--- src/rtl/pipe_pkg.sv ---
// Shared pipeline definitions: default payload width, skid buffer state
// encoding and the state-to-occupancy mapping.
package pipe_pkg;

    localparam int unsigned DATA_WIDTH_DEFAULT = 32;

    typedef enum logic [1:0] {
        EMPTY = 2'd0,
        BUSY  = 2'd1,
        FULL  = 2'd2
    } skid_state_t;

    function automatic logic [1:0] occupancy_of(input skid_state_t s);
        case (s)
            EMPTY:   return 2'd0;
            BUSY:    return 2'd1;
            FULL:    return 2'd2;
            default: return 2'd0;
        endcase
    endfunction

endpackage

--- src/rtl/skid_buffer.sv ---
// Two-entry skid buffer: fully registered valid/ready handshake on both sides,
// with a main register driving out_data and a skid register absorbing one beat.
module skid_buffer
    import pipe_pkg::*;
#(
    parameter int unsigned DATA_WIDTH = DATA_WIDTH_DEFAULT
) (
    input  logic                  clk,
    input  logic                  rst,
    input  logic                  in_valid,
    output logic                  in_ready,
    input  logic [DATA_WIDTH-1:0] in_data,
    output logic                  out_valid,
    input  logic                  out_ready,
    output logic [DATA_WIDTH-1:0] out_data,
    output logic [1:0]            occupancy
);

    skid_state_t           state;
    skid_state_t           next_state;
    logic [DATA_WIDTH-1:0] main_q;
    logic [DATA_WIDTH-1:0] skid_q;
    logic                  accept;
    logic                  drain;
    logic                  load_main_in;
    logic                  load_main_skid;
    logic                  load_skid;

    // Handshakes use only flopped ready/valid, so no input reaches an output combinationally.
    assign accept = in_valid & in_ready;
    assign drain  = out_valid & out_ready;

    always_comb begin
        next_state     = state;
        load_main_in   = 1'b0;
        load_main_skid = 1'b0;
        load_skid      = 1'b0;
        case (state)
            EMPTY: begin
                if (accept) begin
                    load_main_in = 1'b1;
                    next_state   = BUSY;
                end
            end
            BUSY: begin
                if (accept && drain) begin
                    load_main_in = 1'b1;
                end else if (accept) begin
                    load_skid  = 1'b1;
                    next_state = FULL;
                end else if (drain) begin
                    next_state = EMPTY;
                end
            end
            FULL: begin
                if (drain) begin
                    load_main_skid = 1'b1;
                    next_state     = BUSY;
                end
            end
            default: next_state = EMPTY;
        endcase
    end

    always_ff @(posedge clk) begin
        if (rst) begin
            state     <= EMPTY;
            out_valid <= 1'b0;
            in_ready  <= 1'b0;
            main_q    <= '0;
        end else begin
            state     <= next_state;
            out_valid <= (next_state != EMPTY);
            in_ready  <= (next_state != FULL);
            if (load_main_in) begin
                main_q <= in_data;
            end else if (load_main_skid) begin
                main_q <= skid_q;
            end
        end
    end

    // The skid entry is only ever read in FULL, so it needs no reset.
    always_ff @(posedge clk) begin
        if (load_skid) begin
            skid_q <= in_data;
        end
    end

    assign out_data  = main_q;
    assign occupancy = occupancy_of(state);

endmodule

--- config.mk ---
export PLATFORM = ihp-sg13g2
export DESIGN_NAME = skid_buffer
export DESIGN_NICKNAME = d
export VERILOG_FILES = /design/src/rtl/pipe_pkg.sv /design/src/rtl/skid_buffer.sv
export SDC_FILE = /design/constraint.sdc
export NUM_CORES = 1
export LEC_CHECK = 0
export BUFFER_PORTS_ARGS = -buffer_cell sg13g2_buf_2
export CAP_MARGIN = 20
export CORE_ASPECT_RATIO = 1.25
export CORE_MARGIN = 25
export CORE_UTILIZATION = 40
export CTS_CLUSTER_SIZE = 8
export DETAILED_ROUTE_END_ITERATION = 7
export SLEW_MARGIN = 20
export SYNTH_ARGS = -nofsm -noshare
export SYNTH_HDL_FRONTEND = slang
export SYNTH_SLANG_ARGS = --single-unit
export TNS_END_PERCENT = 1
--- constraint.sdc ---
create_clock -name clk -period 1.9 [get_ports clk]
set_input_delay 0.095 -clock clk [delete_from_list [all_inputs] [get_ports clk]]
set_output_delay 0.095 -clock clk [all_outputs]
set_load 0.01 [all_outputs]
==> impl_metrics.env, run 1 <==
export IMPL_crit_path_end_kind="flop"
export IMPL_finalClockSkew_ns=0.00371
export IMPL_swShare=0.166
export IMPL_path_class="flop to flop"
export IMPL_yosys_top_cells_area="dfrbpq_1 60%, mux2_1 10%, nand3b_1 7.5%"
export IMPL_hold_buffers=32
export IMPL_violations="fanout limit"
export IMPL_synthCells=240
export IMPL_power_mw=3.91
export IMPL_critPathSlowestCell="nand3_1"
export IMPL_vias_per_cell=5.34
export IMPL_crit_arrival_ns=1.54
export IMPL_p_seq_frac=0.633
export IMPL_p_int_mw=3.26
export IMPL_worst_slew_pin_slew_ns=0.389
export IMPL_start_util=0.414
export IMPL_synth_top_flop_cell="dfrbpq_1"
export IMPL_drv_fanout=1
export IMPL_clock_root_buffer="buf_4"
export IMPL_grt_pass1_vias=2556
export IMPL_drt_iter0_drc=91
export IMPL_area_delta_synth_final_pct=35.1
export IMPL_synth_common_cells="68 x dfrbpq_1, 33 x a21oi_1, 33 x nand3b_1"
export IMPL_antenna_found_initial=0
export IMPL_maxSlewViolCount=0
export IMPL_antenna_left=0
export IMPL_maxCapViolCount=0
export IMPL_dp_cells=387
export IMPL_peakVddDrop_mv=3.91
export IMPL_crit_required_ns=2.11
export IMPL_track_usage=0.0532
export IMPL_fin_crit_sh=0.699
export IMPL_hold_depth=3
export IMPL_grt_use_metal3=0.0816
export IMPL_yosys_warnings=1
export IMPL_die_y_um=182
export IMPL_path_clk_slew_ns=0.03
export IMPL_yosysUniqueCellTypes=23
export IMPL_crit_path_max_incr_delay_ns=0.34
export IMPL_fp_dieW_um=155
export IMPL_grt_overflow_total=0
export IMPL_fmax_ghz=0.753
export IMPL_wire_per_inst_um=23.7
export IMPL_fin_cells=448
export IMPL_drive_above_1_share=0.210
export IMPL_r2r_end="skid_q[1]$_DFFE_PP_"
export IMPL_dieArea_um2=28300
export IMPL_finalCriticalPeriod_ns=1.33
export IMPL_hold_end="state[0]$_SDFF_PP0_"
export IMPL_hp_class="input port to flop"
export IMPL_vias=2391
export IMPL_use_metal2=0.137
export IMPL_p_leak_nw=415
export IMPL_path_max_fanout=8
export IMPL_yosysTopAreaCell="dfrbpq_1"
export IMPL_p_sw_uw=650
export IMPL_dp_slack_ns=0.560
export IMPL_finalWorstSetupSlack_ns=0.572
export IMPL_clk_path_buf_depth=2
export IMPL_dp_hpwl_um=8270
export IMPL_cts_inserted_buffers=17
export IMPL_synth_most_common_cell="dfrbpq_1"
export IMPL_route_detailed_drc=0
export IMPL_worstPathCellList="nor2b_2, nand3_1, buf_1, mux2_1"
export IMPL_ys_seq_elements=68
export IMPL_ff2ff_setup_slack_ns=0.57
export IMPL_rsz0062_at_grt="false"
export IMPL_row_count=34
export IMPL_ys_seq_area_frac=0.599
export IMPL_cts_max_level=4
export IMPL_clock_sinks=68
export IMPL_cts_tree="built"
export IMPL_clkLatencyLatePin_ns=0.33
export IMPL_gp_congestion=0.515
export IMPL_io_pins=72
export IMPL_final_nets=474
export IMPL_finalHoldViolCount=0
export IMPL_taps=0
export IMPL_drtPass1Iterations=4
export IMPL_wirelength_um=10600
export IMPL_busiest_layer="Metal2"
export IMPL_gr_usage_metal4=0
export IMPL_n_antenna_cell=0
export IMPL_tns_ns=0
export IMPL_startpoint_type="flop"
export IMPL_synth_top_area_share=0.599
export IMPL_post_cts_resized=0
export IMPL_pwr_share_clk=0.268
export IMPL_syn_area_per_cell_um2=23.2
export IMPL_status="complete, but fails checks"
export IMPL_relSlewSlack=0.845
export IMPL_setup_viol=0
export IMPL_p_comb_frac=0.099
export IMPL_postCtsSetupBuffers=0
export IMPL_timing_rr_start="state[0]$_SDFF_PP0_"
export IMPL_reg2regPathDepth=4
export IMPL_grt_start_max_net_pins=17
export IMPL_io_buffers=71
export IMPL_min_from="rst"
export IMPL_design_core_area_um2=13400
export IMPL_grt_pass1_wl_um=16700
export IMPL_power_density_nw_per_um2=521
export IMPL_syn_area_um2=5560
-- cells in the final DEF, fill, tap and decap left out, drive strengths merged --
cell,instances
nand3b,33
nand2,2
o21ai,1
a21oi,34
nand2b,1
tiehi,68
nand3,1
buf,119
a22oi,32
xor2,1
or2,2
mux2,32
a21o,1
inv,12
nor2b,3
a221oi,1
dlygate4sd3,32
and2,3
dfrbpq,68
nor2,2
-- final cells by class --
type / instances / area [µm²]
fillers: 730 / 5930
flip-flops and latches: 68 / 3330
multi-input cells: 149 / 1840
repair buffers: 134 / 1400
tie cells: 68 / 494
clock buffers: 17 / 392
clock inverters: 12 / 65.3
-- power by group through the flow --
stage               combinational, mW  clock [mW]  sequential [mW]
global placement                0.337           0             2.49
global route                    0.433        1.14             2.50
finish                          0.387        1.05             2.48
floorplan                       0.247           0             2.47
CTS                             0.393        1.08             2.48
detailed placement              0.345           0             2.50
-- worst max path at each step --
stage / start / endpoint / depth (start not counted)
after floorplan: state[1]$_SDFF_PP0_ / out_data[11]$_SDFFE_PP0P_ / 6
after global placement: state[0]$_SDFF_PP0_ / skid_q[2]$_DFFE_PP_ / 4
after detailed placement: state[0]$_SDFF_PP0_ / skid_q[1]$_DFFE_PP_ / 4
after CTS: state[0]$_SDFF_PP0_ / skid_q[1]$_DFFE_PP_ / 4
after global routing: state[0]$_SDFF_PP0_ / skid_q[1]$_DFFE_PP_ / 4
final: state[0]$_SDFF_PP0_ / skid_q[1]$_DFFE_PP_ / 4
-- logic make-up (layout without fill, tap and decap cells) --
| family | after synthesis | count (layout) | share of synthesized area |
|---|---|---|---|
| AO/OA/AOI/OAI | 69 | 69 | 0.125 |
| flip-flops | 68 | 68 | 0.599 |
| AND/OR/NAND/NOR | 47 | 47 | 0.0982 |
| multiplexers | 32 | 32 | 0.104 |
| buffers and inverters | 22 | 163 | 0.0695 |
| other | 1 | 68 | 0.00130 |
| XOR/XNOR | 1 | 1 | 0.00261 |
-- worst max-delay path: cells and delay by family, from the launching register on --
family / cells / cell delay, ns
buffers and inverters: 1 / 0.27
multiplexers: 1 / 0.19
AND/OR/NAND/NOR: 2 / 0.50
flip-flops: 1 / 0.25
-- per-stage QoR --
step	hold slack, ns	utilization	area (µm²)
after floorplan	0.226	-	6050
after global placement	0.297	0.486	6540
after detailed placement	0.297	0.486	6540
after CTS	0.00307	0.559	7520
after global routing	0.00892	0.559	7520
final	0.0130	0.559	7520
-- sequential cells by signal, summed over array words and instances, names as in the netlist --
name and flops:
in_ready 1, out_data 32, out_valid 1, skid_q 32, state 2
-- metal layers --
layer | wire length, µm | vias up
Metal4 | 84 | 0
Metal2 | 6100 | 1082
Metal5 | 0 | -
Metal3 | 4410 | 24
Metal1 | - | 1285
Power figures use the tool's default switching activity.
==> run 2: changes to the inputs <==
==> constraint.sdc (replaced) <==
create_clock -name clk -period 1.4 [get_ports clk]
set_input_delay 0.07 -clock clk [delete_from_list [all_inputs] [get_ports clk]]
set_output_delay 0.07 -clock clk [all_outputs]
set_load 0.01 [all_outputs]
==> run 2 against run 1 <==
- the run still ends with fanout limit unresolved
- register-to-register slack worse by 0.33 ns
- clock-buffer cell count unchanged
- sequential power up 35%
- critical path depth up 1
- cell area up 1.2%
- largest cell class unchanged
- power up 36%
- combinational power up 36%
==> impl_metrics.env, run 2 (synthesis gave the netlist of run 1 again) <==
export IMPL_cts_inserted_buffers=17
export IMPL_path_class="flop to flop"
export IMPL_drv_fanout=1
export IMPL_min_from="out_ready"
export IMPL_crit_arrival_ns=1.38
export IMPL_grt_pass1_wl_um=17100
export IMPL_start_util=0.414
export IMPL_p_leak_nw=413
export IMPL_drive_above_1_share=0.211
export IMPL_clock_sinks=68
export IMPL_finalWorstSetupSlack_ns=0.238
export IMPL_track_usage=0.0554
export IMPL_grt_overflow_total=0
export IMPL_finalClockSkew_ns=0.00512
export IMPL_row_count=34
export IMPL_clock_root_buffer="buf_4"
export IMPL_hold_depth=4
export IMPL_drt_iter0_drc=111
export IMPL_vias=2352
export IMPL_fin_hold_ws_ns=0.0520
export IMPL_dp_hpwl_um=8330
export IMPL_taps=0
export IMPL_maxSlewViolCount=0
export IMPL_hp_class="input port to flop"
export IMPL_antenna_left=0
export IMPL_layout_common_cells="74 x buf_2, 68 x dfrbpq_1, 68 x tiehi"
export IMPL_route_detailed_drc=0
export IMPL_timing_rr_start="state[0]$_SDFF_PP0_"
export IMPL_final_common_cell="buf_2"
export IMPL_io_pins=72
export IMPL_dp_slack_ns=0.242
export IMPL_status="complete, but fails checks"
export IMPL_rsz0062_at_grt="false"
export IMPL_finalHoldViolCount=0
export IMPL_clkLatencyLatePin_ns=0.33
export IMPL_antenna_found_initial=0
export IMPL_die_y_um=182
export IMPL_design_core_area_um2=13400
export IMPL_postCtsSetupBuffers=0
export IMPL_violations="fanout limit"
export IMPL_ff2ff_setup_slack_ns=0.24
export IMPL_tns_ns=0
export IMPL_vias_per_cell=5.17
export IMPL_path_max_fanout=8
export IMPL_r2r_end="skid_q[8]$_DFFE_PP_"
export IMPL_final_nets=481
export IMPL_setup_viol=0
export IMPL_crit_path_end_kind="flop"
export IMPL_peakVddDrop_mv=9.65
export IMPL_grt_start_max_net_pins=17
export IMPL_cts_max_level=4
export IMPL_gp_congestion=0.514
export IMPL_path_clk_slew_ns=0.03
export IMPL_power_density_nw_per_um2=698
export IMPL_area_delta_synth_final_pct=36.8
export IMPL_clk_path_buf_depth=2
export IMPL_io_buffers=71
export IMPL_hold_end="state[1]$_SDFF_PP0_"
export IMPL_dieArea_um2=28300
export IMPL_grt_pass1_vias=2595
export IMPL_crit_required_ns=1.61
export IMPL_fin_crit_sh=0.830
export IMPL_finalCriticalPeriod_ns=1.16
export IMPL_startpoint_type="flop"
export IMPL_maxCapViolCount=0
export IMPL_reg2regPathDepth=5
export IMPL_fmax_ghz=0.860
export IMPL_fp_dieW_um=155
export IMPL_cts_tree="built"
export IMPL_worst_slew_pin_slew_ns=0.252
export IMPL_wirelength_um=10900
export IMPL_relSlewSlack=0.899
export IMPL_drtPass1Iterations=4
export IMPL_n_antenna_cell=0
export IMPL_wire_per_inst_um=23.9
run 2: per-layer routing:
| metal | wire, µm | global-route usage |
|---|---|---|
| Metal2 | 6370 | 0.143 |
| Metal4 | 57 | 0 |
| Metal3 | 4440 | 0.0847 |
| Metal5 | 0 | 0 |
run 2: worst max-delay path: stages (launching register included):
cell,delay [ns]
dfrbpq_1,0.25
nor2b_2,0.17
nand3_1,0.08
buf_2,0.15
buf_1,0.21
mux2_1,0.18
run 2: final cells by class:
cell class,instances,area [µm²]
clock buffer,17,392
multi-input combinational,149,1840
sequential,68,3330
timing repair buffer,141,1490
clock inverter,12,65.3
tie,68,494
fill,725,5840
run 2: what timing repair did:
action | 4_1_cts | 5_1_grt
endpoints found under the hold margin | 65 | 0
hold buffers | 33 | 0
setup endpoints to repair | 0 | 0
resized for setup | 0 | 0
run 2: through the flow:
stage | std cells | util | cell area (µm²) | power [mW]
after CTS | 455 | 0.566 | 7610 | 5.37
final | 455 | 0.566 | 7610 | 5.32
after global placement | 393 | 0.492 | 6620 | 3.85
after floorplan | 307 | - | 6050 | 3.69
after detailed placement | 393 | 0.492 | 6620 | 3.86
after global routing | 455 | 0.566 | 7610 | 5.54
run 2: how the worst max path moves through the flow:
stage / startpoint / to / slack (ns) / cells past startpoint
after global routing: state[1]$_SDFF_PP0_ / out_data[26]$_SDFFE_PP0P_ / 0.13 / 5
after CTS: state[0]$_SDFF_PP0_ / skid_q[8]$_DFFE_PP_ / 0.22 / 5
final: state[0]$_SDFF_PP0_ / skid_q[8]$_DFFE_PP_ / 0.24 / 5
after floorplan: state[1]$_SDFF_PP0_ / out_data[11]$_SDFFE_PP0P_ / 0.49 / 6
after global placement: state[1]$_SDFF_PP0_ / out_data[26]$_SDFFE_PP0P_ / 0.27 / 5
after detailed placement: state[1]$_SDFF_PP0_ / out_data[26]$_SDFFE_PP0P_ / 0.24 / 5
run 2: power breakdown:
part	internal, mW	switching [mW]	total (mW)
sequential	3.22	0.142	3.36
combinational	0.331	0.194	0.525
clock	0.886	0.544	1.43
total	4.44	0.880	5.32
==> run 3: changes to the inputs <==
==> constraint.sdc (replaced) <==
create_clock -name clk -period 1.15 [get_ports clk]
set_input_delay 0.0575 -clock clk [delete_from_list [all_inputs] [get_ports clk]]
set_output_delay 0.0575 -clock clk [all_outputs]
set_load 0.01 [all_outputs]
==> run 3 against run 2 <==
- the run still ends with fanout limit unresolved
- global-route usage is 0.15 points lower
- setup slack worse by 0.16 ns
- power up 22%
- sequential cell count is the same
- sequential power is 22% higher
- wire length shrank 2.6%
- critical path type unchanged
- largest cell class unchanged
==> impl_metrics.env, run 3 (synthesis gave the netlist of run 1 again) <==
export IMPL_status="complete, but fails checks"
export IMPL_violations="fanout limit"
export IMPL_grt_start_max_net_pins=17
export IMPL_final_core_util=0.573
export IMPL_ff2ff_setup_slack_ns=0.08
export IMPL_crit_path_end_kind="flop"
export IMPL_p_int_mw=5.41
export IMPL_worst_slew_pin_slew_ns=0.187
export IMPL_wl_metal4_um=57
export IMPL_design_core_area_um2=13400
export IMPL_drtPass1Iterations=4
export IMPL_crit_path_max_incr_delay_ns=0.19
export IMPL_dp_hpwl_um=8130
export IMPL_r2r_end="out_data[18]$_SDFFE_PP0P_"
export IMPL_drive_above_1_share=0.242
export IMPL_path_max_fanout=8
export IMPL_fin_crit_sh=0.933
export IMPL_io_pins=72
export IMPL_design_area_um2=7710
export IMPL_clock_root_buffer="buf_4"
export IMPL_drv_fanout=1
export IMPL_grt_overflow_total=0
export IMPL_reg2regPathDepth=6
export IMPL_layout_common_cells="79 x buf_2, 68 x dfrbpq_1, 68 x tiehi"
export IMPL_fp_dieW_um=155
export IMPL_finalClockSkew_ns=0.00388
export IMPL_crit_arrival_ns=1.27
export IMPL_vias_per_cell=5.19
export IMPL_die_y_um=182
export IMPL_hp_class="input port to flop"
export IMPL_hold_depth=4
export IMPL_peakVddDrop_mv=7.74
export IMPL_cts_inserted_buffers=17
export IMPL_vias=2362
export IMPL_swShare=0.164
export IMPL_p_comb_frac=0.102
export IMPL_path_class="flop to flop"
export IMPL_final_common_cell="buf_2"
export IMPL_worstPathCellList="nand2_1, a21o_1, buf_8, buf_1, nand3b_1, a21oi_1"
export IMPL_dr_wl_metal3_um=4420
export IMPL_p_leak_nw=410
export IMPL_route_detailed_drc=0
export IMPL_gp_congestion=0.515
export IMPL_timing_rr_start="out_valid$_SDFF_PP0_"
export IMPL_antenna_found_initial=0
export IMPL_setup_viol=0
export IMPL_crit_required_ns=1.35
export IMPL_io_buffers=71
export IMPL_power_density_nw_per_um2=840
export IMPL_clkLatencyLatePin_ns=0.33
export IMPL_critPathSlowestCell="dfrbpq_1"
export IMPL_wl_metal2_um=6110
export IMPL_finalHoldViolCount=0
export IMPL_start_util=0.414
export IMPL_path_delay_family="buffers and inverters"
export IMPL_track_usage=0.0539
export IMPL_clock_sinks=68
export IMPL_fmax_ghz=0.932
export IMPL_area_delta_synth_final_pct=38.5
export IMPL_final_nets=481
export IMPL_taps=0
export IMPL_cts_tree="built"
export IMPL_antenna_left=0
export IMPL_maxCapViolCount=0
export IMPL_n_antenna_cell=0
export IMPL_grt_pass1_wl_um=17000
export IMPL_min_from="out_ready"
export IMPL_p_sw_mw=1.06
export IMPL_path_clk_slew_ns=0.03
export IMPL_p_seq_frac=0.631
export IMPL_hold_end="state[1]$_SDFF_PP0_"
export IMPL_wire_per_inst_um=23.3
export IMPL_tns_ns=0
export IMPL_row_count=34
export IMPL_cts_max_level=4
export IMPL_postPlaceCellArea_um2=6700
export IMPL_grt_pass1_vias=2615
export IMPL_pwr_share_clk=0.267
export IMPL_cp_buffers_inverters=2
export IMPL_startpoint_type="flop"
export IMPL_dieArea_um2=28300
export IMPL_clk_path_buf_depth=2
export IMPL_relSlewSlack=0.925
export IMPL_top_layer_used="Metal4"
export IMPL_wirelength_um=10600
export IMPL_nFillCells=728
export IMPL_drt_iter0_drc=91
export IMPL_finalCriticalPeriod_ns=1.07
export IMPL_maxSlewViolCount=0
## run 3: changes by cell type in the layout (fill, tap and decap cells not counted)
cell,change
buf_1,-13
buf_2,+5
buf_4,+5
buf_8,+3
and2_1,-1
and2_2,+1
## run 3: timing repair
| item | CTS | global route |
|---|---|---|
| resized for setup | 0 | 2 |
| setup buffers | 0 | 1 |
| endpoints found under the hold margin | 65 | 0 |
| hold buffers | 33 | 0 |
| endpoints found under the setup margin | 0 | 27 |
## run 3: final cells by class
type,count,area [µm²],area share
Clock buffer,17,392,0.0508
Clock inverter,12,65.3,0.00847
Multi-Input combinational cell,149,1840,0.239
Sequential cell,68,3330,0.432
Tie cell,68,494,0.0640
Timing Repair Buffer,141,1580,0.206
## run 3: routing by layer
layer / track usage / up-vias
Metal1: - / 1297
Metal2: 0.139 / 1051
Metal3: 0.0827 / 14
Metal4: 0 / 0
Metal5: 0 / -
## run 3: how the worst max path moves through the flow
stage	startpoint	end	slack, ns	cells after the start
after CTS	state[1]$_SDFF_PP0_	out_data[29]$_SDFFE_PP0P_	0.05	6
after detailed placement	state[1]$_SDFF_PP0_	out_data[29]$_SDFFE_PP0P_	0.07	6
after global placement	state[0]$_SDFF_PP0_	skid_q[23]$_DFFE_PP_	0.07	5
after global routing	state[0]$_SDFF_PP0_	skid_q[22]$_DFFE_PP_	-0.0008	5
after floorplan	state[1]$_SDFF_PP0_	out_data[11]$_SDFFE_PP0P_	0.24	6
final	out_valid$_SDFF_PP0_	out_data[18]$_SDFFE_PP0P_	0.08	6
## run 3: power by group through the flow
stage,logic [mW],registers [mW],clock network [mW]
after floorplan,0.408,4.08,0
after CTS,0.666,4.09,1.79
after global placement,0.581,4.11,0
final,0.658,4.09,1.73
after detailed placement,0.587,4.12,0
after global routing,0.736,4.13,1.89
## run 3: worst reg2reg max path, delay by kind of cell, from the launching register on
family	cells	stage delay, ns
buffers and inverters	2	0.28
DFF	1	0.19
and+or+nand+nor	2	0.21
AOI/OAI and AO/OA	2	0.26
## run 3: stage by stage
step / hold WS [ns] / setup slack, ns / power [mW] / instances
CTS: 0.0291 / 0.0478 / 6.54 / 454
global placement: 0.237 / 0.0748 / 4.69 / 392
detailed placement: 0.241 / 0.0666 / 4.71 / 392
floorplan: 0.189 / 0.244 / 4.49 / 307
finish: 0.0404 / 0.0769 / 6.48 / 455
global route: 0.0305 / -0.000798 / 6.76 / 455
